==> config.mk <==
export PLATFORM = asap7
export DESIGN_NAME = dm_load_unit
export DESIGN_NICKNAME = d
export VERILOG_FILES = /design/src/rtl/dm_load_unit.sv
export SDC_FILE = /design/constraint.sdc
export NUM_CORES = 1
export LEC_CHECK = 0
export CAP_MARGIN = 20
export CORE_MARGIN = 1
export CORE_UTILIZATION = 50
export CORNER = WC
export CTS_CLUSTER_DIAMETER = 20
export DETAILED_ROUTE_END_ITERATION = 10
export DONT_BUFFER_PORTS = 1
export PLACE_DENSITY = 0.74
export SYNTH_ARGS = -nofsm -noshare
export SYNTH_HDL_FRONTEND = slang
export SYNTH_SLANG_ARGS = --single-unit
==> constraint.sdc <==
# times in ps, capacitances in fF
create_clock -name clk -period 410 [get_ports clk]
set_clock_uncertainty 20 [all_clocks]
set_input_delay 20.5 -clock clk [delete_from_list [all_inputs] [get_ports clk]]
set_output_delay 20.5 -clock clk [all_outputs]
set_load 3 [all_outputs]
==> src/rtl/dm_load_unit.sv <==
// dm_load_unit: load-side data memory access. Extracts and extends the
// addressed byte/halfword/word, flags address errors, and buffers results
// in a 2-entry response queue toward write-back.
module dm_load_unit #(
    parameter int unsigned DM_WORDS = 1024,
    parameter int unsigned CNT_W    = 16
) (
    input  logic                        clk,
    input  logic                        reset,
    input  logic                        req_valid,
    output logic                        req_ready,
    input  logic [31:0]                 req_addr,
    input  logic [2:0]                  req_op,
    input  logic [31:0]                 req_pc,
    output logic [$clog2(DM_WORDS)-1:0] dm_a,
    input  logic [31:0]                 dm_rdata,
    output logic                        resp_valid,
    input  logic                        resp_ready,
    output logic [31:0]                 resp_data,
    output logic [31:0]                 resp_pc,
    output logic                        resp_adel,
    output logic [CNT_W-1:0]            load_cnt
);

    localparam int unsigned AW         = $clog2(DM_WORDS);
    localparam logic [31:0] ADDR_LIMIT = 32'(4 * DM_WORDS);

    typedef enum logic [2:0] {
        OP_LW  = 3'd0,
        OP_LB  = 3'd1,
        OP_LBU = 3'd2,
        OP_LH  = 3'd3,
        OP_LHU = 3'd4
    } load_op_e;

    logic [31:0] q_data [2];
    logic [31:0] q_pc   [2];
    logic        q_adel [2];
    logic        wr_ptr;
    logic        rd_ptr;
    logic [1:0]  count;

    logic        push;
    logic        pop;
    logic [31:0] shifted;
    logic [31:0] ld_data;
    logic        misalign;
    logic        adel;
    logic [31:0] entry_data;

    assign dm_a       = req_addr[AW+1:2];
    assign req_ready  = (count != 2'd2);
    assign resp_valid = (count != 2'd0);
    assign push       = req_valid && req_ready;
    assign pop        = resp_valid && resp_ready;

    assign resp_data  = q_data[rd_ptr];
    assign resp_pc    = q_pc[rd_ptr];
    assign resp_adel  = q_adel[rd_ptr];

    // Select and extend the addressed part of the read word; detect address errors.
    always_comb begin
        shifted  = dm_rdata >> {req_addr[1:0], 3'b000};
        ld_data  = dm_rdata;
        misalign = 1'b0;
        case (req_op)
            OP_LB:  ld_data = {{24{shifted[7]}}, shifted[7:0]};
            OP_LBU: ld_data = {24'd0, shifted[7:0]};
            OP_LH: begin
                ld_data  = {{16{shifted[15]}}, shifted[15:0]};
                misalign = req_addr[0];
            end
            OP_LHU: begin
                ld_data  = {16'd0, shifted[15:0]};
                misalign = req_addr[0];
            end
            default: begin
                ld_data  = dm_rdata;
                misalign = |req_addr[1:0];
            end
        endcase
        adel       = misalign || (req_addr >= ADDR_LIMIT);
        entry_data = adel ? '0 : ld_data;
    end

    // Response queue storage, pointers, occupancy and accepted-load counter.
    always_ff @(posedge clk) begin
        if (reset) begin
            for (int unsigned i = 0; i < 2; i++) begin
                q_data[i] <= '0;
                q_pc[i]   <= '0;
                q_adel[i] <= 1'b0;
            end
            wr_ptr   <= 1'b0;
            rd_ptr   <= 1'b0;
            count    <= '0;
            load_cnt <= '0;
        end else begin
            if (push) begin
                q_data[wr_ptr] <= entry_data;
                q_pc[wr_ptr]   <= req_pc;
                q_adel[wr_ptr] <= adel;
                wr_ptr         <= ~wr_ptr;
                load_cnt       <= load_cnt + CNT_W'(1);
            end
            if (pop) begin
                rd_ptr <= ~rd_ptr;
            end
            if (push && !pop) begin
                count <= count + 2'd1;
            end else if (pop && !push) begin
                count <= count - 2'd1;
            end
        end
    end

endmodule

Word-level counts from Yosys, hierarchy flattened
Memories as Yosys holds them, arrays and structs flattened. A register that Yosys moved wholly into a read port is not among the register bits.
Index checks and enable logic that the tools add are counted.
- add/sub/neg operators: 3
- magnitude comparators: 1
- equality and inequality tests: 5
- shift-type cells: 1
- muxes and demuxes: 25
- bitwise logic cells: 2
- reduce and logical (&&, ||, !) cells: 15
- operators by type and width (operator ; number):
    $pmux W32 S4 ; 1
    $mux W32 ; 3
    $reduce_or A32 Y1 ; 2
    $ge A32 B13 Y1 const B ; 1
    $shr A32 B5 Y16 ; 1
    $mux W1 ; 18
    $add A16 B1 Y16 const B ; 1
    $eq A3 B2 Y1 const B ; 2
    $reduce_or A2 Y1 ; 3
    $logic_and A1 B1 Y1 ; 4
    $mux W2 ; 2
    $reduce_bool A2 Y1 ; 2
    $eq A3 B1 Y1 const B ; 1
    $eq A3 B3 Y1 const B ; 1
    $add A2 B1 Y2 const B ; 1
    $logic_not A1 Y1 ; 2
    $ne A2 B2 Y1 const B ; 1
    $not A1 Y1 ; 2
    $pmux W1 S2 ; 1
    $sub A2 B1 Y2 const B ; 1
    $logic_or A1 B1 Y1 ; 1
    $reduce_or A1 Y1 ; 1
- flip-flop bits (word level): 20
- memory bits (writable): 130
- input port bits: 103
- output and inout bits: 93
- memories kept: 3
- memory list (memory ; words ; bits a word ; rd ports ; clocked after Yosys merged registers in ; write ports ; line ; text):
    q_data ; 2 ; 32 ; 1 ; 1 ; 2 ; 36 ; logic [31:0] q_data [2];
    q_pc ; 2 ; 32 ; 1 ; 1 ; 2 ; 37 ; logic [31:0] q_pc [2];
    q_adel ; 2 ; 1 ; 1 ; 1 ; 2 ; 38 ; logic q_adel [2];

Depth between registers and ports, before layout
Gate-level depths: netlist of run 1.
- depth after elaboration: 7
- mapped depth: 7

Least setup slack after synthesis of run 1
Ideal clock, no wire load.
- kind: reg2reg
- from: reg count[0]
- to: mem q_data[0][10]
- setup time: 29.8 ps
- arrival time: 412.6 ps
- required time: 360.2 ps
- path slack: -52.4 ps
- stages on the path, launching flop included: 8
- path buffers: 3
- cell sequence: DFFHQNx1 > INVx1 > OA211x2 > BUFx6f > OR2x2 > BUFx2 > BUFx2 > OAI22x1
- RTL lines (what ; line ; text):
    from (decl) ; 41 ; logic [1:0] count;
    from (signal assigned) ; 110 ; count <= count + 2'd1;
    from (signal assigned) ; 112 ; count <= count - 2'd1;
    to (decl) ; 36 ;

==> results of run 1 <==
## per-layer routing
layer	vias up	GRT usage	routed length (µm)	share of wire
M7	-	0	0	0
M6	0	0	0	0
M1	3988	-	-	-
M4	113	0.04491	456	0.14
M2	5549	0.2362	1041	0.33
M5	0	0.01673	69	0.022
M3	879	0.2351	1581	0.50
## worst reg2reg max path: stages, from the launching register on
cell	delay [ps]
DFFHQNx1	87
INVx2	25
OA211x2	62
BUFx6f	43
OR3x1	59
OA211x2	62
AOI22x1	24
## layout by cell type (no fill, tap or decap), types with 3 or more instances in the layout
master,n
AOI21x1,3
BUFx10,17
BUFx12f,9
BUFx3,8
AO21x1,11
AO221x1,7
DFFHQNx1,150
INVx2,4
AND3x2,8
INVx5,3
OA211x2,47
OR4x1,8
AND3x1,18
OR5x1,7
NOR2x1,7
XNOR2x2,8
OAI21x1,6
NAND2x2,28
AND2x2,15
OA21x2,143
AO32x1,8
BUFx6f,14
NAND2x1,76
OA31x2,3
AOI22x1,30
BUFx4f,5
OAI22x1,32
OR2x2,6
BUFx24,4
INVx1,154
AO22x1,41
BUFx2,354
OR3x1,58
## per-stage QoR
step	TNS, ps	area (µm²)	instances
global placement	-438.5	121.6	1051
floorplan	-914.0	121.8	976
CTS	-1679	146.0	1310
detailed placement	-488.1	121.6	1051
global route	-2558	156.5	1424
finish	-1672	156.5	1424
## report_power, final
part / total, W / internal (W) / switching (W)
clock: 0.000382 / 0.000237 / 0.000145
sequential: 0.000366 / 0.000360 / 0.00000612
combinational: 0.000211 / 0.000103 / 0.000106
total: 0.000959 / 0.000700 / 0.000257
## path summary, 6_finish.rpt
path	start	cells past startpoint	slack (ps)	to
hold / removal	req_addr[21]	5	1	q_data[1][9]
setup / recovery	flop	4	-38	resp_pc[9]
setup reg to reg	count[0]	6	1	q_data[1][30]
hold reg to reg	q_data[1][5]	1	57	q_data[1][5]
## state kept, by name, indices dropped and copies added (netlist names), named ones only
signal,cells
rd_ptr,1
q_pc,64
count,2
load_cnt,16
q_data,64
q_adel,2
wr_ptr,1
## timing repair
action	in CTS	in global routing
resized for setup	22	43
hold buffers	219	108
endpoints found under the hold margin	151	120
setup buffers	5	2
endpoints found under the setup margin	61	99
cloned	3	4
pin swaps	4	4
## final cells by class
type,count,area [µm²],share of cell area
flip-flops and latches,151,44.06,0.2816
inverters,159,7.057,0.04510
clock inverters,7,0.9623,0.006150
multi-input cells,580,64.14,0.4099
well taps,114,3.324,0.02124
clock buffers,25,5.628,0.03597
repair buffers,388,31.30,0.2001
## cell families after synthesis
| kind of cell | count (synthesis) | share of synthesized area |
|---|---|---|
| AO/OA/AOI/OAI | 334 | 0.3269 |
| XOR/XNOR | 8 | 0.01056 |
| AND/OR/NAND/NOR | 238 | 0.1768 |
| buffers and inverters | 245 | 0.1234 |
| flip-flops | 151 | 0.3623 |
==> flow_summary.json, run 1 <==
{
  "period_needed_ps": 448.1,
  "cts_tree": "built",
  "dp_hpwl_um": 1840,
  "antenna_cells": 0,
  "fin_crit_sh": 1.093,
  "io_pins": 196,
  "arrival_ps": 408,
  "grt_start_max_net_pins": 35,
  "post-route-drc-count": 0,
  "synth_commonest_cells": "INVx1, DFFHQNx1, OA21x2",
  "die_h_um": 17.59,
  "nets": 1400,
  "die_area_um2": 309.4,
  "grt_pass1_vias": 9105,
  "clock_latency_ps": 125,
  "drive_gt1_frac": 0.5282,
  "synth_area_um2": 121.5,
  "htree_num_levels": 4,
  "cp.required_ps": 370,
  "ys_ff_latch": 151,
  "worstMarginPinSlew_ps": 184.0,
  "violations": "negative setup slack",
  "finalHoldViolCount": 0,
  "synth.top_cell.area_share": 0.3623,
  "initial_utilization": 0.5078,
  "core_area_um2": 239.3,
  "power_density_nw_per_um2": 6126,
  "cts.reportedPaths.clkPinSlew_ps": 24,
  "setup_viol": 65,
  "synthFlopType": "DFFHQNx1",
  "rows": 57,
  "setup_ws_ps": -38.15,
  "cts_sinks": 151,
  "rsz0062_at_grt": "true",
  "grtUsageTotal": 0.1100,
  "clockBufferDepth": 2,
  "synth_top_cell_by_area": "DFFHQNx1",
  "nFillCells": 1104,
  "vias": 10530,
  "port_buffers": 0,
  "finalPower_w": 0.0009586,
  "ir_worst_vdd_uv": 3092,
  "relSlewSlack": 0.4250,
  "areaGrowthSynthToFinish_pct": 28.74,
  "via_per_inst": 7.394,
  "avgRoutedWirePerCell_um": 2.211,
  "ys_types": 39,
  "endpoint_kind": "output port",
  "finish.utilization": 0.6538,
  "synthTopCellsByArea": "DFFHQNx1, OA21x2, NAND2x1, INVx1, OA211x2",
  "clock-root-buffer": "BUFx4",
  "critPathMaxFanout": 27,
  "synth_area_per_cell_um2": 0.1245,
  "drv_cap": 0,
  "outcome": "finished with violations",
  "finalWeightedCongestion": 0.5537,
  "fmax_mhz": 2231,
  "whs_ps": 1.377,
  "yosysSeqAreaShare": 0.3623,
  "die-width_um": 17.59,
  "pre_cts_ws_ps": -13.67,
  "grt_pass1_wl_um": 4438,
  "hold_path.class": "in2reg",
  "dr.first_iter.drc_count": 238,
  "yosys_warnings": 1,
  "critical-path-max-stage-delay_ps": 121,
  "cts_made_buffers": 17,
  "overflow": 0,
  "wirelength_um": 3149,
  "synth_nets": 1079,
  "firstDrtPassIters": 4,
  "worstSetupStartpointType": "flop",
  "critPathKind": "reg2out",
  "critical_path_buf_inv_count": 2,
  "cp_cell_sequence": "BUFx3 > BUFx12f > NAND2x1 > OA21x2",
  "slew_viol_final": 0,
  "crit_family": "flip-flops",
  "drtAntennaViolNets": 0,
  "ys_async_sr_fraction": 0,
  "synth_cells": 976,
  "p_leak_nw": 2079,
  "slowest_stage": "DFFHQNx3",
  "synthMostInstantiatedCell": "INVx1"
}
No activity file was read; power rests on OpenSTA's default activity.
==> inputs of run 2 (changes only) <==
--- a/config.mk
+++ b/config.mk
@@ -12,6 +12,7 @@
 export CTS_CLUSTER_DIAMETER = 20
 export DETAILED_ROUTE_END_ITERATION = 10
 export DONT_BUFFER_PORTS = 1
+export GPL_TIMING_DRIVEN = 0
 export PLACE_DENSITY = 0.74
 export SYNTH_ARGS = -nofsm -noshare
 export SYNTH_HDL_FRONTEND = slang
==> run 2 against run 1 <==
- the run ends with negative hold slack, negative setup slack unresolved
- final cell count increased by 4.4%
- total power down 6.4%
- core utilization is 2.5 points higher
- setup slack improved by 14 ps
- highest routed layer unchanged
- critical endpoint is now q_data[1][26]
- count of clock-buffer cells in the layout fell by 6
- critical path type is now reg2reg
==> flow_summary.json, run 2 (same netlist as run 1, synthesis figures left out) <==
{
  "outcome": "finished with violations",
  "violations": "negative hold slack, negative setup slack",
  "vias": 10950,
  "critPathMaxFanout": 5,
  "hold_path.class": "in2reg",
  "worstMarginPinSlew_ps": 106.1,
  "fmax_mhz": 2301,
  "arrival_ps": 514,
  "endpoint_kind": "flop",
  "final_area_um2": 162.5,
  "p_leak_nw": 2235,
  "cp.required_ps": 490,
  "clock-root-buffer": "BUFx4",
  "dp_hpwl_um": 2164,
  "via_per_inst": 7.368,
  "crit_family": "buffers and inverters",
  "critical_path_buf_inv_count": 4,
  "grt_pass1_vias": 9475,
  "drv_cap": 0,
  "grt_start_max_net_pins": 17,
  "mostFrequentLayoutCell": "BUFx2",
  "cts.reportedPaths.clkPinSlew_ps": 24,
  "cp_common_cell": "BUFx6f",
  "dp.cells": 1090,
  "cts_tree": "built",
  "wirelength_um": 3444,
  "htree_num_levels": 4,
  "setup_ws_ps": -24.62,
  "drtAntennaViolNets": 0,
  "grtUsageTotal": 0.1229,
  "critPathKind": "reg2reg",
  "clock_latency_ps": 124,
  "die-width_um": 17.59,
  "r2r_slack_ps": -25,
  "clockBufferDepth": 2,
  "critical-path-max-stage-delay_ps": 90,
  "avgRoutedWirePerCell_um": 2.318,
  "die_area_um2": 309.4,
  "rows": 57,
  "whs_ps": -0.2272,
  "post-route-drc-count": 0,
  "io_pins": 196,
  "largestRegisters": "q_data: 64 flops, q_pc: 64 flops, load_cnt: 16 flops",
  "power_density_nw_per_um2": 5520,
  "port_buffers": 0,
  "grt_pass1_wl_um": 4826,
  "worstSetupStartpointType": "flop",
  "slew_viol_final": 0,
  "overflow": 0,
  "finalHoldViolCount": 1,
  "initial_utilization": 0.5078,
  "finalWeightedCongestion": 0.5844,
  "nets": 1463,
  "relSlewSlack": 0.6684,
  "cp_cell_sequence": "INVx2 > OA211x2 > NAND2x2 > OR4x2 > BUFx6f > BUFx6f > BUFx12f > AOI22x1",
  "setup_viol": 125,
  "period_needed_ps": 434.6,
  "core_area_um2": 239.3,
  "fin_crit_sh": 1.060,
  "cts_made_buffers": 17,
  "drive_gt1_frac": 0.5474,
  "firstDrtPassIters": 4,
  "antenna_cells": 0,
  "cts_sinks": 151,
  "final_cell_mix": "BUFx2, INVx1, DFFHQNx1, OA21x2, NAND2x1",
  "die_h_um": 17.59,
  "slowest_stage": "DFFHQNx1",
  "areaGrowthSynthToFinish_pct": 33.70,
  "dpl_cell_area_um2": 125.1,
  "rsz0062_at_grt": "true",
  "ir_worst_vdd_uv": 2869,
  "fin_cells": 1486,
  "dr.first_iter.drc_count": 165,
  "finalPower_w": 0.0008969
}
[run 2: path summary, 6_finish.rpt]
check,start,end,cells past startpoint
hold / removal,req_addr[29],q_data[0][15],5
setup reg to reg,count[0],q_data[1][26],8
setup / recovery,count[0],q_data[1][26],8
hold reg to reg,q_data[1][10],q_data[1][10],1
[run 2: layout make-up]
cell class	count	area, µm²
clock buffers	19	3.645
repair buffers	367	29.52
multi-input cells	580	64.08
plain buffers	84	9.667
fillers	1081	76.85
well taps	114	3.324
inverters	159	7.042
clock inverters	12	1.181
flip-flops and latches	151	44.03
[run 2: repair_timing]
item | CTS | global route
hold buffers | 232 | 94
hold endpoints to repair | 140 | 89
pin swaps | 47 | 21
endpoints found under the setup margin | 190 | 185
setup buffers | 20 | 12
gates cloned | 9 | 2
resized for setup | 92 | 42
[run 2: metal layers]
layer	up-vias	global-route usage	wire length (µm)
M7	-	0	0
M2	5793	0.2799	1188
M5	0	0.01633	75
M4	108	0.04837	478
M6	0	0	0
M3	935	0.2529	1702
M1	4113	-	-
[run 2: per-stage QoR]
| stage | setup WS [ps] | setup TNS, ps | util |
|---|---|---|---|
| final | -24.62 | -1814 | 0.6789 |
| after global routing | -34.47 | -3175 | 0.6789 |
| after CTS | -21.41 | -1516 | 0.6416 |
| after detailed placement | -45.42 | -3950 | 0.5228 |
| after global placement | -46.38 | -3990 | 0.5228 |
| after floorplan | -18.91 | -914.0 | - |
[run 2: tightest hold or removal path: stages]
cell and delay (ps):
OR5x1 28, NOR3x1 22, AND4x1 30, BUFx2 34
AO31x2 30
[run 2: report_power, final]
group	leakage [nW]	total [W]	switching, W	internal, W
Clock	94.9	0.000304	0.000145	0.000158
Combinational	1750	0.000227	0.000112	0.000113
Sequential	391	0.000367	0.00000666	0.000360
Total	2240	0.000897	0.000264	0.000631
==> inputs of run 3 (changes only) <==
--- a/config.mk
+++ b/config.mk
@@ -9,6 +9,7 @@
 export CORE_MARGIN = 1
 export CORE_UTILIZATION = 50
 export CORNER = WC
+export CTS_BUF_LIST = BUFx2_ASAP7_75t_R BUFx4_ASAP7_75t_R BUFx8_ASAP7_75t_R
 export CTS_CLUSTER_DIAMETER = 20
 export DETAILED_ROUTE_END_ITERATION = 10
 export DONT_BUFFER_PORTS = 1
==> run 3 against run 2 <==
- the run ends with negative setup slack unresolved
- sequential share of layout area is 1.0 points higher
- clock power is 14% lower
- routed wire length is 2.0% lower
- final cell count is 1.1% lower
- via count is 1.4% lower
- setup slack better by 4.8 ps
- combinational power is 7% lower
==> flow_summary.json, run 3 (same netlist as run 1, synthesis figures left out) <==
{
  "outcome": "finished with violations",
  "violations": "negative setup slack",
  "worstSetupStartpointType": "flop",
  "rows": 57,
  "clock_latency_ps": 117,
  "dr_wl_m3_um": 1667,
  "multiInputGateArea_um2": 62.68,
  "post-route-drc-count": 0,
  "vias": 10800,
  "cp.required_ps": 480,
  "r2r-start": "count[0]",
  "sequentialPowerShare": 0.435,
  "cts_made_buffers": 17,
  "port_buffers": 0,
  "critPathKind": "reg2reg",
  "ir_worst_vdd_uv": 2573,
  "grt_pass1_wl_um": 4748,
  "dp_hpwl_um": 2164,
  "fin_crit_sh": 1.048,
  "rr_worst_depth": 7,
  "critical-path-max-stage-delay_ps": 93,
  "intPower_w": 0.0005847,
  "holdCritStartpoint": "dm_rdata[23]",
  "switching_share": 0.3013,
  "rsz0062_at_grt": "true",
  "whs_ps": 2.635,
  "slew_viol_final": 0,
  "cts_sinks": 151,
  "overflow": 0,
  "regArea_um2": 44.03,
  "grtUsageTotal": 0.1204,
  "slowest_stage": "DFFHQNx1",
  "clkPwrFrac": 0.312,
  "dr.first_iter.drc_count": 159,
  "mostFrequentLayoutCell": "BUFx2",
  "nFillCells": 1129,
  "wirelength_um": 3375,
  "fin_cells": 1470,
  "endpoint_kind": "flop",
  "clock-root-buffer": "BUFx4",
  "areaGrowthSynthToFinish_pct": 28.90,
  "firstDrtPassIters": 4,
  "min_to": "q_data[0][7]",
  "finalWeightedCongestion": 0.5844,
  "grt_pass1_vias": 9341,
  "min_delay_path_depth": 6,
  "dp.cells": 1090,
  "critPathMaxFanout": 10,
  "worstMarginPinSlew_ps": 104.8,
  "p_leak_nw": 2071,
  "cts_tree": "built",
  "initial_utilization": 0.5078,
  "drive_gt1_frac": 0.5251,
  "route.m4.wl_um": 453,
  "avgRoutedWirePerCell_um": 2.296,
  "largestRegisters": "q_data: 64 flops, q_pc: 64 flops, load_cnt: 16 flops",
  "relSlewSlack": 0.6725,
  "power.net_switching_w": 0.0002531,
  "dpl_cell_area_um2": 125.1,
  "nets": 1447,
  "combinationalPowerShare": 0.252,
  "setup_viol": 108,
  "htree_num_levels": 4,
  "critical_path_buf_inv_count": 3,
  "die-width_um": 17.59,
  "io_pins": 196,
  "period_needed_ps": 429.8,
  "die_area_um2": 309.4,
  "drv_cap": 0,
  "fmax_mhz": 2327,
  "clockBufferDepth": 2,
  "setup_ws_ps": -19.82,
  "cp_cell_sequence": "INVx2 > OA211x2 > NAND2x2 > OR4x2 > BUFx6f > BUFx12f > OAI22x1",
  "die_h_um": 17.59,
  "finalHoldViolCount": 0,
  "crit_family": "simple AND/OR/NAND/NOR gates",
  "final_area_um2": 156.7,
  "grt_start_max_net_pins": 17,
  "via_per_inst": 7.348,
  "final_cell_mix": "BUFx2, INVx1, DFFHQNx1, OA21x2, NAND2x1",
  "timing.rr.end": "q_data[1][2]",
  "cts.reportedPaths.clkPinSlew_ps": 29,
  "arrival_ps": 500,
  "wl_m2_um": 1169,
  "power_density_nw_per_um2": 5361,
  "r2r_slack_ps": -20,
  "core_area_um2": 239.3,
  "hold_path.class": "in2reg",
  "finalSetupTns_ps": -974.5,
  "drtAntennaViolNets": 0,
  "antenna_cells": 0
}
## run 3: cell types whose count changed in the layout (fill, tap and decap cells not counted), moves of 3 or more
cell     previous run  this run
BUFx2             380       375
BUFx8               0        16
NAND2x2            27         2
NAND2x1            77       102
BUFx12f            21         9
BUFx6f             21        16
BUFx3              17        27
BUFx10             17         0
BUFx4f              7         4
## run 3: worst max path at each step
stage	cells past startpoint	startpoint	slack (ps)	end
after global routing	7	count[0]	-29	q_data[1][2]
after CTS	8	count[0]	-17	q_data[0][3]
after global placement	7	count[0]	-46	q_data[0][29]
final	7	count[0]	-20	q_data[1][2]
after floorplan	7	count[0]	-19	q_data[0][20]
after detailed placement	7	count[0]	-45	q_data[0][28]
## run 3: through the flow
stage | power [W] | util | worst slack [ps]
2_1_floorplan | 0.0005144 | - | -18.91
3_3_place_gp | 0.0005341 | 0.5228 | -46.38
3_5_place_dp | 0.0005347 | 0.5228 | -45.42
4_1_cts | 0.0008246 | 0.6212 | -17.43
5_1_grt | 0.0008590 | 0.6545 | -29.48
6_report | 0.0008398 | 0.6545 | -19.82
## run 3: final cells by class
cell class	instances	share of cell area
multi-input combinational	580	0.4001
sequential	151	0.2811
timing repair buffer	354	0.1722
buffer	81	0.05351
inverter	159	0.04504
tap	114	0.02122
clock buffer	18	0.01899
clock inverter	13	0.007911
## run 3: layer usage
layer,track usage,share of wire
M2,0.2768,0.35
M3,0.2454,0.49
M4,0.04491,0.13
M5,0.01912,0.025
M6,0,0
M7,0,0
## run 3: worst min-delay path: stages
cell	delay (ps)
NAND2x1	9
OA211x2	38
OR3x1	26
OA21x2	26
BUFx2	29
OAI22x1	13
## run 3: power by group through the flow
stage | clock (W) | sequential [W] | combinational (W)
after CTS | 0.000263 | 0.000365 | 0.000196
after global routing | 0.000274 | 0.000366 | 0.000220
after detailed placement | 0 | 0.000378 | 0.000157
final | 0.000262 | 0.000365 | 0.000212
after floorplan | 0 | 0.000377 | 0.000137
after global placement | 0 | 0.000378 | 0.000156
## run 3: timing repair
action                                 4_1_cts  5_1_grt
resized for setup                           38       28
pin swaps                                   16       34
setup buffers                               18       13
gates cloned                                 3        2
setup endpoints to repair                  188      187
endpoints found under the hold margin      138       98
hold buffers                               229       93
